===== src/rtl/falafel_lsu.sv =====
// falafel_lsu: load/store unit of the falafel free-list allocator.
//
// Takes one header_data_req_t command at a time from the allocator control
// FSM and turns it into single-word accesses on the allocator memory port.
// The accesses are header loads, header writes, and spin/release of the
// global free-list lock. It returns one header_data_rsp_t per command.
//
// Ports
//   clk_i        : clock, all state changes on the rising edge
//   rst_i        : asynchronous active-high reset
//   req_i        : command (req_i.val = valid)
//   req_ready_o  : a command is accepted this cycle when req_i.val is also high
//   rsp_o        : registered response (rsp_o.val = valid)
//   rsp_ready_i  : consumer takes the response
//   mem_req_o    : memory request valid (registered)
//   mem_we_o     : 1 = write, 0 = read (registered)
//   mem_addr_o   : byte address, word granular (registered)
//   mem_wdata_o  : write data (registered)
//   mem_gnt_i    : memory accepts the request this cycle
//   mem_rvalid_i : read data valid
//   mem_rdata_i  : read data

package falafel_pkg;

    localparam int          DATA_W                 = 64;
    localparam logic [63:0] BLOCK_NEXT_ADDR_OFFSET = 64'd8;

    localparam logic [2:0] OP_LOAD         = 3'd0;
    localparam logic [2:0] OP_UPDATE       = 3'd1;
    localparam logic [2:0] OP_FREE_INSERT  = 3'd2;
    localparam logic [2:0] OP_ALLOC_INSERT = 3'd3;
    localparam logic [2:0] OP_DELETE       = 3'd4;
    localparam logic [2:0] OP_LOCK         = 3'd5;
    localparam logic [2:0] OP_UNLOCK       = 3'd6;

    typedef struct packed {
        logic [DATA_W-1:0] addr;
        logic [DATA_W-1:0] size;
        logic [DATA_W-1:0] next_addr;
    } header_data_t;

    typedef struct packed {
        logic         val;
        logic [2:0]   op;
        header_data_t header_data;
    } header_data_req_t;

    typedef struct packed {
        logic         val;
        header_data_t header_data;
    } header_data_rsp_t;

endpackage

module falafel_lsu
    import falafel_pkg::*;
#(
    parameter logic [63:0] LOCK_ADDR = 64'h0000_0000_0000_1000
) (
    input  logic             clk_i,
    input  logic             rst_i,
    input  header_data_req_t req_i,
    output logic             req_ready_o,
    output header_data_rsp_t rsp_o,
    input  logic             rsp_ready_i,
    output logic             mem_req_o,
    output logic             mem_we_o,
    output logic [63:0]      mem_addr_o,
    output logic [63:0]      mem_wdata_o,
    input  logic             mem_gnt_i,
    input  logic             mem_rvalid_i,
    input  logic [63:0]      mem_rdata_i
);

    typedef enum logic [3:0] {
        IDLE      = 4'd0,
        WR_SIZE   = 4'd1,
        WR_NEXT   = 4'd2,
        RD_SIZE   = 4'd3,
        WAIT_SIZE = 4'd4,
        RD_NEXT   = 4'd5,
        WAIT_NEXT = 4'd6,
        LOCK_RD   = 4'd7,
        LOCK_WAIT = 4'd8,
        LOCK_WR   = 4'd9,
        UNLOCK_WR = 4'd10,
        RSP       = 4'd11
    } state_e;

    state_e           state_q, state_d;
    header_data_req_t cmd_q, cmd_d;
    logic [63:0]      rdata0_q, rdata0_d;
    header_data_rsp_t rsp_q, rsp_d;
    logic             mem_req_q, mem_req_d;
    logic             mem_we_q, mem_we_d;
    logic [63:0]      mem_addr_q, mem_addr_d;
    logic [63:0]      mem_wdata_q, mem_wdata_d;
    logic [63:0]      next_field_addr_s;
    header_data_t     rsp_hd_s;

    // Unknown encodings make no memory access and respond straight away.
    function automatic state_e first_state(input logic [2:0] op);
        case (op)
            OP_LOAD:                             first_state = RD_SIZE;
            OP_UPDATE, OP_FREE_INSERT,
            OP_ALLOC_INSERT:                     first_state = WR_SIZE;
            OP_DELETE:                           first_state = WR_NEXT;
            OP_LOCK:                             first_state = LOCK_RD;
            OP_UNLOCK:                           first_state = UNLOCK_WR;
            default:                             first_state = RSP;
        endcase
    endfunction

    // The reset term keeps ready low while reset is asserted, even though the state already reads IDLE.
    assign req_ready_o = (state_q == IDLE) && !rst_i;
    assign rsp_o       = rsp_q;
    assign mem_req_o   = mem_req_q;
    assign mem_we_o    = mem_we_q;
    assign mem_addr_o  = mem_addr_q;
    assign mem_wdata_o = mem_wdata_q;

    // Next-state logic, command latch and first read-word capture.
    always_comb begin
        state_d  = state_q;
        cmd_d    = cmd_q;
        rdata0_d = rdata0_q;
        case (state_q)
            IDLE: begin
                if (req_i.val) begin
                    cmd_d   = req_i;
                    state_d = first_state(req_i.op);
                end else begin
                    state_d = IDLE;
                end
            end
            WR_SIZE: begin
                if (mem_gnt_i) begin
                    state_d = (cmd_q.op == OP_ALLOC_INSERT) ? RSP : WR_NEXT;
                end else begin
                    state_d = WR_SIZE;
                end
            end
            WR_NEXT, LOCK_WR, UNLOCK_WR: begin
                if (mem_gnt_i) begin
                    state_d = RSP;
                end else begin
                    state_d = state_q;
                end
            end
            RD_SIZE: begin
                if (mem_gnt_i) begin
                    state_d = WAIT_SIZE;
                end else begin
                    state_d = RD_SIZE;
                end
            end
            WAIT_SIZE: begin
                if (mem_rvalid_i) begin
                    rdata0_d = mem_rdata_i;
                    state_d  = RD_NEXT;
                end else begin
                    state_d = WAIT_SIZE;
                end
            end
            RD_NEXT: begin
                if (mem_gnt_i) begin
                    state_d = WAIT_NEXT;
                end else begin
                    state_d = RD_NEXT;
                end
            end
            WAIT_NEXT: begin
                if (mem_rvalid_i) begin
                    state_d = RSP;
                end else begin
                    state_d = WAIT_NEXT;
                end
            end
            LOCK_RD: begin
                if (mem_gnt_i) begin
                    state_d = LOCK_WAIT;
                end else begin
                    state_d = LOCK_RD;
                end
            end
            LOCK_WAIT: begin
                // A nonzero lock word means someone else holds it: spin.
                if (mem_rvalid_i) begin
                    state_d = (mem_rdata_i == 64'd0) ? LOCK_WR : LOCK_RD;
                end else begin
                    state_d = LOCK_WAIT;
                end
            end
            RSP: begin
                if (rsp_ready_i) begin
                    state_d = IDLE;
                end else begin
                    state_d = RSP;
                end
            end
            default: state_d = IDLE;
        endcase
    end

    // Memory request registers are loaded for the state being entered, so each access appears one cycle after its decision.
    always_comb begin
        next_field_addr_s = cmd_d.header_data.addr + BLOCK_NEXT_ADDR_OFFSET;
        mem_req_d   = 1'b0;
        mem_we_d    = 1'b0;
        mem_addr_d  = 64'd0;
        mem_wdata_d = 64'd0;
        case (state_d)
            WR_SIZE: begin
                mem_req_d   = 1'b1;
                mem_we_d    = 1'b1;
                mem_addr_d  = cmd_d.header_data.addr;
                mem_wdata_d = cmd_d.header_data.size;
            end
            WR_NEXT: begin
                mem_req_d   = 1'b1;
                mem_we_d    = 1'b1;
                mem_addr_d  = next_field_addr_s;
                mem_wdata_d = cmd_d.header_data.next_addr;
            end
            RD_SIZE: begin
                mem_req_d  = 1'b1;
                mem_addr_d = cmd_d.header_data.addr;
            end
            RD_NEXT: begin
                mem_req_d  = 1'b1;
                mem_addr_d = next_field_addr_s;
            end
            LOCK_RD: begin
                mem_req_d  = 1'b1;
                mem_addr_d = LOCK_ADDR;
            end
            LOCK_WR: begin
                mem_req_d   = 1'b1;
                mem_we_d    = 1'b1;
                mem_addr_d  = LOCK_ADDR;
                mem_wdata_d = 64'd1;
            end
            UNLOCK_WR: begin
                mem_req_d   = 1'b1;
                mem_we_d    = 1'b1;
                mem_addr_d  = LOCK_ADDR;
                mem_wdata_d = 64'd0;
            end
            default: begin
                mem_req_d = 1'b0;
            end
        endcase
    end

    // Response register: loaded on entry to RSP, cleared on handshake.
    always_comb begin
        case (cmd_d.op)
            OP_LOAD: rsp_hd_s = '{addr: cmd_d.header_data.addr, size: rdata0_q,
                                  next_addr: mem_rdata_i};
            OP_LOCK, OP_UNLOCK: rsp_hd_s = '{addr: LOCK_ADDR, size: 64'd0, next_addr: 64'd0};
            default: rsp_hd_s = cmd_d.header_data;
        endcase
        if ((state_d == RSP) && (state_q != RSP)) begin
            rsp_d.val         = 1'b1;
            rsp_d.header_data = rsp_hd_s;
        end else if ((state_q == RSP) && (state_d == IDLE)) begin
            rsp_d = '0;
        end else begin
            rsp_d = rsp_q;
        end
    end

    // State and output registers with asynchronous reset.
    always_ff @(posedge clk_i or posedge rst_i) begin
        if (rst_i) begin
            state_q     <= IDLE;
            cmd_q       <= '0;
            rdata0_q    <= 64'd0;
            rsp_q       <= '0;
            mem_req_q   <= 1'b0;
            mem_we_q    <= 1'b0;
            mem_addr_q  <= 64'd0;
            mem_wdata_q <= 64'd0;
        end else begin
            state_q     <= state_d;
            cmd_q       <= cmd_d;
            rdata0_q    <= rdata0_d;
            rsp_q       <= rsp_d;
            mem_req_q   <= mem_req_d;
            mem_we_q    <= mem_we_d;
            mem_addr_q  <= mem_addr_d;
            mem_wdata_q <= mem_wdata_d;
        end
    end

endmodule


===== config.mk =====
export PLATFORM = asap7
export DESIGN_NAME = falafel_lsu
export DESIGN_NICKNAME = d
export VERILOG_FILES = /design/src/rtl/falafel_lsu.sv
export SDC_FILE = /design/constraint.sdc
export NUM_CORES = 1
export LEC_CHECK = 0
export ABC_CLOCK_PERIOD_IN_PS = 1685
export BUFFER_PORTS_ARGS = -buffer_cell BUFx4_ASAP7_75t_R
export CORE_MARGIN = 1
export CORE_UTILIZATION = 40
export CORNER = BC
export DETAILED_ROUTE_END_ITERATION = 16
export SYNTH_ARGS = -nofsm -noshare
export SYNTH_HDL_FRONTEND = slang
export SYNTH_SLANG_ARGS = --single-unit

===== constraint.sdc =====
# times in ps, capacitances in fF
create_clock -name clk_i -period 1685 [get_ports clk_i]
set_clock_uncertainty 15 [all_clocks]
set_input_delay 168.5 -clock clk_i [delete_from_list [all_inputs] [get_ports clk_i]]
set_output_delay 168.5 -clock clk_i [all_outputs]
set_load 0.5 [all_outputs]

After elaboration in Yosys (flattened, before gate mapping)
Index checks and enable logic that the tools add are counted.
{ "word_totals": {"output_inout_bits": 324, "wordCells": 86, "register_bits": 586} }
{ "classes": {"muxes": 23, "eq_ne": 29, "add_sub_neg": 1, "reduce_logical": 19} }
{ "ops": {"columns": ["operator", "n"], "rows": [
  ["195-bit 2-to-1 mux", 2],
  ["193-bit 2-to-1 mux", 2],
  ["192-bit one-hot mux with 2 select lines", 1],
  ["64-bit one-hot mux with 3 select lines", 2],
  ["64-bit by 4-bit adder with 64-bit output, second input constant", 1],
  ["64-bit logical NOT", 1],
  ["4-bit one-hot mux with 10 select lines", 1],
  ["4-bit 2-to-1 mux", 9],
  ["4-bit equality test, second input constant", 7],
  ["4-bit by 3-bit equality test with 1-bit output, second input constant", 6],
  ["4-bit one-hot mux with 5 select lines", 1],
  ["4-bit by 2-bit equality test with 1-bit output, second input constant", 4],
  ["3-bit equality test, second input constant", 5],
  ["3-bit by 2-bit equality test with 1-bit output, second input constant", 3],
  ["3-bit OR reduction", 3],
  ["4-bit by 1-bit equality test with 1-bit output, second input constant", 2],
  ["4-bit logical NOT", 2],
  ["7-bit OR reduction", 1],
  ["3-bit logical NOT", 2],
  ["2-bit OR reduction", 3],
  ["4-bit != test, second input constant", 1],
  ["4-bit OR reduction", 1],
  ["3-bit by 1-bit equality test with 1-bit output, second input constant", 1],
  ["1-bit logical AND", 3],
  ["6 further kinds", 8]
]} }

Depth between registers and ports, before layout
Gate-level depths: netlist of run 1.
{ "depth": {"ltp_word": 9, "depth_mapped": 12} }

Worst setup path before layout of run 1
OpenSTA, ideal clock, no wires.
{ "synth_path": {"path_kind": "input to output", "start": "input port rst_i", "end": "output port req_ready_o", "setup_slack_ps": -5.4, "arrival_time_ps": 1506.9, "n_path_buf": 0, "path_stages": 2, "cell_sequence": "INVx1 -> AND2x2"} }
{ "synth_via": {"elab_chain_cells": 2} }
{ "synth_rtl": {"columns": ["element", "line", "rtl"], "rows": [
  ["start, declared", "61", "input logic rst_i,"],
  ["1-bit logical NOT (no line)", null, null],
  ["1-bit logical AND", "115", "assign req_ready_o = (state_q == IDLE) && !rst_i;"],
  ["end, declared", "63", "output logic req_ready_o,"]
]} }
Every way passes these cells.

Final worst setup path of run 1
{ "layout_path": {"start": "input port req_i[195] (netlist name)", "end": "register mem_addr_q[48], in the netlist mem_addr_o[48]"} }
{ "layout_via": {"elab_chain_cells": 5, "word_cells_on_any_way": 16} }
{ "layout_rtl": {"columns": ["element", "line", "rtl"], "rows": [
  ["start, declared", "62", "input header_data_req_t req_i,"],
  ["parallel branches: the longest is 4 deep, another holds 64-bit by 4-bit adder with 64-bit output", null, null],
  ["64-bit one-hot mux with 3 select lines (*)", "212", "case (state_d)"],
  ["named net mem_addr_d[48]", "96", "logic [63:0] mem_addr_q, mem_addr_d;"],
  ["end signal, assigned", "291", "mem_addr_q <= mem_addr_d;"],
  ["end, declared", "96", null]
]} }
Mark *: on every way through the listed nets, which the timed path passes.
A chain may end at the register's enable or synchronous reset.

==> run summary, run 1 <==
The signal on the critical path passes through BUFx4 -> AND5x2 -> BUFx3 -> BUFx6f -> BUFx3 -> OR3x1 -> AO22x1 -> OR4x1 -> NOR3x1 -> AND4x1 -> AND3x1 -> OA21x2. The reported leakage power came out at 232 nW. The sequential area share after synthesis is a little over half. The later-pin clock latency in the skew report is approximately 73 ps. The horizontal die dimension came out at 33.8 um. Sorting the synthesized cells by area gives the leading types as DFFASRHQNx1, AO21x1, AO32x1. STA classifies the critical path startpoint as an input port. STA classifies the critical path endpoint as a flip-flop.

The count of TritonRoute iterations in the first routing pass came out at 4. Measured along the y axis, the die boundary spans 33.8 um. For this run, the number of Yosys warnings is 1. The final routed DRC violation total is 0. After legalization and detailed placement, the total HPWL measured approximately 8.4 mm.

The achievable frequency is 1.33 GHz. The total setup violations reported at the end of the flow came out at 0. DFFASRHQNx1 takes more of the synthesized area than any other cell. Routability-driven placement finished with a final weighted congestion of 0.590. The floorplan has between 100 and 150 rows. After detailed routing, the average wire length per cell comes to ~3.0 um. At the pin with the least slew margin, the transition time is 336 ps.

The number of H-tree levels is 2. The tightest min-delay check is of the reg -> reg type. Using the TritonRoute via totals, the vias-per-cell ratio works out to 7.67.

The number of register bits inferred by synthesis came out at 586. The sequential cell fraction of total power is 32.0%. The area growth from synthesis to layout is 22.6%. The final antenna diode count is 0. Post-CTS timing repair inserted 0 buffers for setup. The run finished, with violations left. The analysis attributes to net switching a power of ~1.1 mW.

Combinational cells account for between 50 and 60% of the total power. The clock drives 586 sinks. The worst setup path is of the in -> reg kind. The die covers 1140 um^2. Including well taps, the total number of placed cells is 3951. The worst path uses between 40 and 50% of the clock period.

The core area came out at between 1000 and 1500 um^2. The wire length of the first global-routing pass is between 15 and 20 mm. For this run the aggregate overflow at the end of global routing stands at 0.

The number of standard cells in the layout, taps in and fillers out is 4011. The final reports fail on slew limit. The max-capacitance violation count came out at 0. Net switching is between 30 and 40% of the power.

The remaining max-slew budget at the tightest pin came out at -4.90%. The predominant post-synthesis flop cell is DFFASRHQNx1. The clock network is responsible for between 10 and 15% of the overall power.

The worst-case clock buffer depth is 3. CTS placed an instance of BUFx8 at the clock tree root. Clock-pin slew was measured on the worst setup and hold paths at roughly 12 ps.

STA puts the critical path data required time at 1724 ps. Synthesis handed over a netlist of 2693 instances. The DRC violation total after the first TritonRoute iteration is approximately 800.

The final period demand of the worst path is 752 ps. The cell area after placement came out at 482 um^2. The number of global-route vias before repair was 26513.

TritonCTS built the clock tree. The design internal power came out at between 1.5 and 2 mW. The number of I/O port buffers is between 500 and 600. The number of pins exceeding their max-slew limit in the final report came to 28. The synthesized netlist occupies a cell area of around 400 um^2. STA puts the critical path data arrival time at around 790 ps. The share of layout cells above drive strength 1 came out at between 20% and 30%. IR analysis of the VDD net gives a maximum drop of ~2.3 mV. The post-cts gate resize count is 0. After synthesis, the most frequently instantiated cells are DFFASRHQNx1, AO21x1, INVx1. The final sum of negative setup slack is 0 ps. Synthesis instantiated 40 different standard cells from the library. After clock tree synthesis, the flow added hold-fix buffers numbering 0. The total global-route track usage came out at 12.1%. The number of hold violations in the final report came out at 0. The I/O pin count came out at between 500 and 600.

For this design the ratio of total power to cell area is 5780 nW/um^2. For this block, the via count after detailed routing is approximately 31000. After routing the design area is roughly 500 um^2.

Measured on the finished design, the core utilization comes to 49.5%. The top cell type's share of synthesized area came out at 54.8%. The highest-delay cell along the critical path is BUFx3.

The average footprint of a synthesized cell is 0.150 um^2. By instance count, the leading cell after synthesis is DFFASRHQNx1. Setup repair after global routing left no endpoint under its margin.

The final layout net count came out at 3962. The delay of the slowest cell on the worst path is 86 ps. In this design, the critical path's most frequently occurring cell is BUFx3. The effective utilization at floorplan came out at a little over 40%.

The critical path contains buffers and inverters numbering 4 combined. The share of synthesized registers carrying an async set or reset is 100%. The number of nets still failing antenna checks after routing came out at 0. The cell family contributing the most delay on the critical path is buffers and inverters.

The largest fanout of any net on the critical path came out at 109. The number of buffers created by CTS came out at 34. The maximum number of pins on one net before global-route repair is roughly 110. The routed design has 12.0 mm of wire.
registers in the layout (all words and copies together) (netlist names):
register / cells
cmd_q: 195
mem_req_o: 1
mem_we_o: 1
mem_wdata_o: 64
state_q: 4
mem_addr_o: 64
rsp_o: 193
rdata0_q: 64
layout by cell type, fill, tap and decap left out, types with 18 or more instances in the layout:
cell type and n:
BUFx4 588, DFFASRHQNx1 586, TIEHIx1 586, AO21x1 391, INVx1 372, NOR2x1 209
AO32x1 207, NAND2x1 181, OA21x2 112, OR2x2 69, AO32x2 51, AND3x1 49
AND4x1 44, BUFx16f 33, AND2x2 31, OR4x1 30, OR3x1 30, BUFx3 18
final timing paths:
kind	cells after the start	slack, ps	start	endpoint
setup / recovery	12	933	req_i[195]	mem_addr_o[48]
hold / removal	2	31	rsp_o[139]	rsp_o[139]
setup reg to reg	11	950	state_q[1]	mem_addr_o[48]
hold reg to reg	2	31	rsp_o[139]	rsp_o[139]
max in group asynchronous	4	1328	rst_i	cmd_q[145]
min in group asynchronous	2	113	rst_i	cmd_q[94]
metal layers:
layer  track usage [%]  wire [um]  share of wire (%)  vias up
M1                   -          -                  -    10566
M2                29.3       4430                 37    17492
M3                22.6       5410                 45     2266
M4                4.64       1480                 12      421
M5                3.83        635                5.3        4
M6                   0          0                  0        0
M7                   0          0                  0        -
power by group through the flow:
stage	registers [mW]	clock network [mW]	logic [mW]
after CTS	0.919	0.406	1.52
after floorplan	0.923	0	1.19
after global routing	0.928	0.421	1.61
final	0.918	0.404	1.55
after detailed placement	0.929	0	1.52
after global placement	0.929	0	1.51
worst reg2reg max path: stages (launching register included):
cell	delay, ps
DFFASRHQNx1	81
AND5x2	87
BUFx3	95
BUFx6f	66
BUFx3	168
OR3x1	54
AO22x1	23
OR4x1	32
NOR3x1	33
AND4x1	31
AND3x1	19
OA21x2	16
final cells by class:
| class | instances | area (um^2) |
|---|---|---|
| timing repair buffer | 617 | 63.8 |
| sequential | 586 | 222 |
| clock buffer | 49 | 12.8 |
| inverter | 373 | 16.4 |
| clock inverter | 8 | 0.700 |
| fill | 5317 | 506 |
| multi-input combinational | 1499 | 147 |
| tap | 293 | 8.54 |
| tie | 586 | 25.6 |
metrics by stage:
step           hold slack, ps  power (mW)  setup WS, ps
4_1_cts                  31.4        2.85           996
2_1_floorplan            30.3        2.12           647
6_report                 31.2        2.87           933
5_1_grt                  32.4        2.96           952
3_5_place_dp             31.2        2.45           928
3_3_place_gp             31.0        2.44           935
logic make-up (layout without fill, tap and decap cells):
group | Yosys count | after routing | synth area share, %
xor gates and xnor gates | 6 | 6 | 0.238
and+or+nand+nor | 685 | 685 | 15.6
DFF | 586 | 586 | 54.8
AOI/OAI and AO/OA | 808 | 808 | 20.4
buffers and inverters | 607 | 1047 | 9.00
other | 1 | 586 | 0.0108
(Power assumes the default switching activity.)
==> run 2: changes to the inputs <==
--- a/config.mk
+++ b/config.mk
@@ -5,7 +5,7 @@
 export SDC_FILE = /design/constraint.sdc
 export NUM_CORES = 1
 export LEC_CHECK = 0
-export ABC_CLOCK_PERIOD_IN_PS = 1685
+export ABC_CLOCK_PERIOD_IN_PS = 640
 export BUFFER_PORTS_ARGS = -buffer_cell BUFx4_ASAP7_75t_R
 export CORE_MARGIN = 1
 export CORE_UTILIZATION = 40
==> constraint.sdc (replaced) <==
# times in ps, capacitances in fF
create_clock -name clk_i -period 640 [get_ports clk_i]
set_clock_uncertainty 15 [all_clocks]
set_input_delay 64 -clock clk_i [delete_from_list [all_inputs] [get_ports clk_i]]
set_output_delay 64 -clock clk_i [all_outputs]
set_load 0.5 [all_outputs]
==> run summary, run 2 (synthesized netlist as in run 1, its figures left out) <==
The root buffer cell chosen for the clock tree is BUFx8. By startpoint and endpoint, the worst setup path is classified as reg -> reg. The routed wire length is 12.2 mm (+1.9%). The worst path setup slack after routing was 131 ps (-801 ps).

The clock slew at the register clock pins of the worst setup and hold paths came to 21 ps (+9 ps). On the critical path the largest part of the delay comes from simple AND/OR/NAND/NOR gates. The number of pins exceeding their max-slew limit in the final report was 124 (+340%). The cell area after placement is 484 um^2 (+0.28%). The number of H-tree levels is 1 (-1). The max-capacitance violation count is 0 (unchanged). The core area is 1000 um^2 (unchanged). The final routed DRC violation total was 0 (unchanged). The post-cts gate resize count was 0 (unchanged). The core occupancy in the finished layout is 52.8% (+3.3 points).

The register with the most flip-flops in the final layout is cmd_q. The library cell used most frequently in the layout, excluding fill and tap cells, is BUFx4. The remaining global-route overflow is 0 (unchanged).

The endpoint arrival time on the critical path is 565 ps (-226 ps). The post-layout instance area is 530 um^2 (+6.6%). The number of buffers created by CTS came out at 31 (-8.8%).

The number of global-route vias before repair came to 28650 (+8.1%). The final sum of negative setup slack is 0 ps (unchanged). The final antenna diode count is 0 (unchanged).

The global placer's final weighted congestion is 0.580 (-1.7%). The I/O pin count is 589 (unchanged). The placed instance count came out at 3960 (+0.23%).

The slew at the pin closest to its max-slew limit came out at 360 ps (+24.7 ps). The share of layout cells above drive strength 1 is 34.2% (+8.1 points). The final worst-path cycle share came out at 79.5%.

The number of nets still failing antenna checks after routing came to 0 (unchanged). The effective utilization at floorplan came out at 40.4% (unchanged). The wire length of the first global-routing pass is 17.6 mm (+2.7%). Traced cell by cell, the critical path runs through AND4x1 -> NAND2x1 -> AO21x1 -> AND4x1 -> NAND2x1 -> AND2x4 -> AND2x4 -> BUFx6f -> AO32x2.

The largest fanout of any net on the critical path is 120 (+10%). The number of I/O port buffers is 588 (unchanged). The peak ir drop on the vdd network is 5.08 mV (+120%). The routed length on M4 came to 1.49 mm (+0.54%).

The DRC violation total after the first TritonRoute iteration is 782 (-1.0%). The area enclosed by the die boundary is 1140 um^2 (unchanged). The horizontal die dimension was 33.8 um (unchanged). Setup repair after global routing left no endpoint under its margin. The total global-route track usage is 12.3% (+0.12 points). In the layout the commonest cells are BUFx4, DFFASRHQNx1, TIEHIx1. The run finished, with violations left. The data required time at the worst endpoint came out at 697 ps (-1028 ps). The flip-flop count of the largest register after layout is 195 (unchanged). For this run, the top clock speed supported by timing is 1.97 GHz. The power per cell area was 14100 nW/um^2 (+140%). The later-pin clock latency in the skew report is 82 ps (+9 ps). The area growth from synthesis to layout is 30.7%. The average wire per standard cell is 2.73 um (-8.6%). The final layout net count came out at 4419 (+12%). TritonCTS built the clock tree.

The total setup violations reported at the end of the flow is 0 (unchanged). The total power draw is 7.49 mW (+160%). The detailed placement HPWL came out at 8.50 mm (+1.5%). The clock sink total is 586 (unchanged).

The number of hold violations in the final report came out at 0 (unchanged). The M2 routed wirelength after detailed routing is 4.52 mm (+2.0%). The number of standard cells in the layout, taps in and fillers out came to 4468 (+11%).

The height of the die came out at 33.8 um (unchanged). The remaining max-slew budget at the tightest pin is -12.6% (-7.7 points). The delay of the slowest cell on the worst path came out at 80 ps (-6 ps). The minimum hold slack came out at 4.47 ps (-26.7 ps). The post-detailed-route via-to-cell ratio is 7.38 (-3.7%). The worst-case clock buffer depth came to 3 (unchanged). The highest-delay cell along the critical path is DFFASRHQNx1.

STA classifies the critical path startpoint as a flip-flop. The buffer and inverter count on the worst path is 1 (-3). The pre-CTS setup slack is 153 ps (-775 ps). The detailed-route via count was 32984 (+7.3%).

The worst setup path is captured at a flip-flop. The total M3 wirelength after detailed routing came out at 5.56 mm (+2.8%). The reported leakage power is 251 nW (+8.5%). The worst path needs approximately 510 ps of the cycle, external delays included. The maximum number of pins on one net before global-route repair is 134 (+19%). In this run the worst hold path is classified as in -> reg. The final reports fail on slew limit. The cell row count came out at 117 (unchanged).

The count of TritonRoute iterations in the first routing pass came out at 4 (unchanged).
-- run 2: cell count changes in the layout (fill, tap and decap cells not counted), sizes merged --
cell and delta:
BUF +454, INV +3
-- run 2: path summary, 6_finish.rpt --
kind	startpoint	cells past startpoint	slack, ps	to
max reg2reg	state_q[1]	9	131	rsp_o[79]
min	req_i[61]	3	4	cmd_q[61]
min in group asynchronous	rst_i	4	11	mem_wdata_o[55]
min reg2reg	rsp_o[142]	2	31	rsp_o[142]
max	state_q[1]	9	131	rsp_o[79]
max in group asynchronous	rst_i	5	420	cmd_q[11]
-- run 2: final cells by class --
| type | instances | area (um^2) |
|---|---|---|
| timing repair buffer | 1077 | 97.5 |
| clock buffer | 43 | 11.6 |
| clock inverter | 11 | 0.977 |
| fill | 5482 | 473 |
| inverter | 373 | 16.5 |
| tap | 293 | 8.54 |
| tie | 586 | 25.6 |
| sequential | 586 | 222 |
| multi-input combinational | 1499 | 147 |
-- run 2: layer usage --
metal	GRT usage (%)	up-vias	share of wire (%)
M4	3.97	450	12
M2	30.1	18577	37
M3	23.1	2470	46
M1	-	11479	-
M7	0.0773	-	0.074
M5	3.64	6	4.9
M6	0	2	0
-- run 2: repair_timing --
action,in CTS,in global routing
hold buffers,441,12
hold endpoints to repair,385,12
setup buffers,0,0
-- run 2: where the power goes --
part / switching (mW) / internal, mW / total [mW]
clock network: 0.500 / 0.526 / 1.03
logic: 2.07 / 1.98 / 4.05
registers: 0.292 / 2.12 / 2.41
total: 2.86 / 4.63 / 7.49
-- run 2: tightest hold or removal path: stages --
cell and delay [ps]:
BUFx2 13, BUFx4 18, AO21x1 19
==> run 3: changes to the inputs <==
--- a/config.mk
+++ b/config.mk
@@ -5,7 +5,7 @@
 export SDC_FILE = /design/constraint.sdc
 export NUM_CORES = 1
 export LEC_CHECK = 0
-export ABC_CLOCK_PERIOD_IN_PS = 640
+export ABC_CLOCK_PERIOD_IN_PS = 470
 export BUFFER_PORTS_ARGS = -buffer_cell BUFx4_ASAP7_75t_R
 export CORE_MARGIN = 1
 export CORE_UTILIZATION = 40
==> constraint.sdc (replaced) <==
# times in ps, capacitances in fF
create_clock -name clk_i -period 470 [get_ports clk_i]
set_clock_uncertainty 15 [all_clocks]
set_input_delay 47 -clock clk_i [delete_from_list [all_inputs] [get_ports clk_i]]
set_output_delay 47 -clock clk_i [all_outputs]
set_load 0.5 [all_outputs]
==> run summary, run 3 (synthesized netlist as in run 1, its figures left out) <==
The number of pins exceeding their max-slew limit in the final report is 0 (-100%). The origin of the critical flop-to-flop path is state_q[3]. In this run the clock root is driven by a BUFx8. The endpoint arrival time on the critical path was 467 ps (-98 ps). The number of cells on the worst hold path is 5 (+2). The worst setup path is launched from a flip-flop. Setup repair after global routing left no endpoint under its margin. The area growth from synthesis to layout came out at 37.8%. The total global-route track usage came to 12.7% (+0.48 points). The number of nets still failing antenna checks after routing is 0 (unchanged).

The remaining max-slew budget at the tightest pin came out at 6.15% (+19 points). The peak ir drop on the vdd network came out at 6.98 mV (+38%). The slack of the worst reg-to-reg path came out at 53 ps (-78 ps).

In the layout the commonest cells are BUFx2, BUFx4, DFFASRHQNx1, TIEHIx1, AO21x1. The count of TritonRoute iterations in the first routing pass came out at 4 (unchanged). The share of layout cells above drive strength 1 came out at 39.4% (+5.3 points). In this run the most critical hold path is launched from req_i[90]. The wire length of the first global-routing pass is 18.4 mm (+4.2%).

The clock slew at the register clock pins of the worst setup and hold paths came out at 20 ps (about the same). The minimum hold slack is 4.76 ps (+0.294 ps). The core area is 1000 um^2 (unchanged).

The achievable frequency is 2.40 GHz (+22%). The final antenna diode count is 0 (unchanged). The total setup violations reported at the end of the flow is 0 (unchanged). The total power draw is 10.8 mW (+44%).

The path with the worst hold slack has its endpoint at cmd_q[90]. The flip-flop count of the largest register after layout is 195 (unchanged). The max-capacitance violation count is 0 (unchanged). The clock sink total is 586 (unchanged). The effective utilization at floorplan is 40.4% (unchanged).

The detailed-route via count is 34464 (+4.5%). The worst setup path is captured at a flip-flop. The capture instance of the worst register-to-register path is mem_addr_o[60]. The number of H-tree levels came to 1 (unchanged). The data required time at the worst endpoint came out at 520 ps (-177 ps). The height of the die is 33.8 um (unchanged). The final routed DRC violation total came out at 0 (unchanged). The post-detailed-route via-to-cell ratio came to 7.14 (-3.3%). The worst-case clock buffer depth was 3 (unchanged). TritonCTS built the clock tree.

The later-pin clock latency in the skew report is 86 ps (+4 ps). The post-CTS setup-driven buffer insertion count came out at 0 (unchanged). The count of filler cells inserted in the layout came out at 5383 (-1.8%).

The horizontal die dimension came to 33.8 um (unchanged). The reported leakage power came out at 271 nW (+7.7%). The worst setup path is of the reg -> reg kind. The power per cell area came out at 19400 nW/um^2 (+37%). The final sum of negative setup slack is 0 ps (unchanged). The remaining global-route overflow is 0 (unchanged). The register with the most flip-flops in the final layout is cmd_q. The maximum number of pins on one net before global-route repair is 212 (+58%). The largest fanout of any net on the critical path came out at 63 (-48%). The leading cell type in the layout, fill and taps excluded is BUFx2. The final period demand of the worst path came to 417 ps (-91.8 ps). The cell depth of the worst flop-to-flop path came out at 9 (unchanged).

The average wire per standard cell is 2.61 um (-4.5%). The global placer's final weighted congestion came to 0.576 (-0.71%). The number of hold violations in the final report came to 0 (unchanged). The DRC violation total after the first TritonRoute iteration came to 847 (+8.3%). The number of I/O port buffers is 588 (unchanged). The pre-CTS setup slack is 64.6 ps (-88.4 ps).

The detailed placement HPWL was 8.67 mm (+1.9%). The routed wire length is 12.6 mm (+3.3%). The area enclosed by the die boundary is 1140 um^2 (unchanged). The final layout net count was 4777 (+8.1%). The number of buffers created by CTS is 31 (unchanged).

The I/O pin count came out at 589 (unchanged). In this run the worst hold path is classified as in -> reg. The slew at the pin closest to its max-slew limit came to 300 ps (-60.0 ps). The final worst-path cycle share is 88.7% (+9.2 points).

The flow ran to the end, and the final reports show no timing, DRC or antenna violations. The cell row count came out at 117 (unchanged). The worst path setup slack after routing is 53.1 ps (-78.2 ps). The number of global-route vias before repair came out at 30308 (+5.8%).
## run 3: cell count changes in the layout (fill, tap and decap cells not counted), moves of 2 or more
cell          before  now
INVx5              2    4
BUFx12             6    8
BUFx6f            16   26
BUFx2            456  794
CKINVDCx5p33       0    3
INVx3              5    3
INVx4              3    5
BUFx8              7    4
BUFx24             0    2
BUFx3             18   27
## run 3: layer usage
| layer | wire (um) | track usage [%] |
|---|---|---|
| M2 | 4560 | 30.6 |
| M3 | 5870 | 24.6 |
| M4 | 1640 | 4.68 |
| M5 | 508 | 2.99 |
| M6 | 0 | 0 |
| M7 | 2 | 0 |
## run 3: worst max-delay path by stage
stage | start | endpoint | slack, ps | cells past startpoint
3_5_place_dp | mem_rdata_i[45] | rsp_o[96] | 65 | 10
6_report | state_q[3] | mem_addr_o[60] | 53 | 9
5_1_grt | state_q[3] | mem_addr_o[60] | 55 | 9
3_3_place_gp | mem_rdata_i[45] | rsp_o[96] | 67 | 10
4_1_cts | state_q[3] | mem_addr_o[60] | 76 | 9
2_1_floorplan | rst_i | req_ready_o | 0.4 | 2
## run 3: metrics by stage
stage	cells	area, um^2	util, %
finish	4830	558	55.7
CTS	4818	557	55.5
global placement	3979	486	48.5
detailed placement	3979	486	48.5
global route	4830	558	55.7
floorplan	3278	431	-
## run 3: power breakdown
part	switching (mW)	internal, mW	total, mW
Sequential	0.379	2.89	3.27
Clock	0.705	0.738	1.44
Combinational	3.02	3.08	6.10
Total	4.11	6.70	10.8
## run 3: worst max-delay path, stage by stage (launching register included)
cell         delay (ps)
DFFASRHQNx1          69
AND5x2               34
BUFx6f               25
OR4x1                47
AO22x2               29
NOR3x2               22
AND3x2               46
AND4x1               37
AND4x1               24
OA21x2               15
## run 3: layout make-up
| cell class | count | area [um^2] | area share [%] |
|---|---|---|---|
| timing repair buffer | 1435 | 125 | 22.3 |
| clock inverter | 16 | 2.17 | 0.389 |
| inverter | 373 | 16.5 | 2.95 |
| multi-input combinational | 1499 | 147 | 26.3 |
| sequential | 586 | 222 | 39.8 |
| clock buffer | 42 | 11.7 | 2.09 |
| tie | 586 | 25.6 | 4.59 |
| tap | 293 | 8.54 | 1.53 |
## run 3: repair_timing
| item | 4_1_cts | 5_1_grt |
|---|---|---|
| hold buffers | 781 | 11 |
| hold endpoints to repair | 621 | 11 |
| gates resized for setup | 0 | 0 |
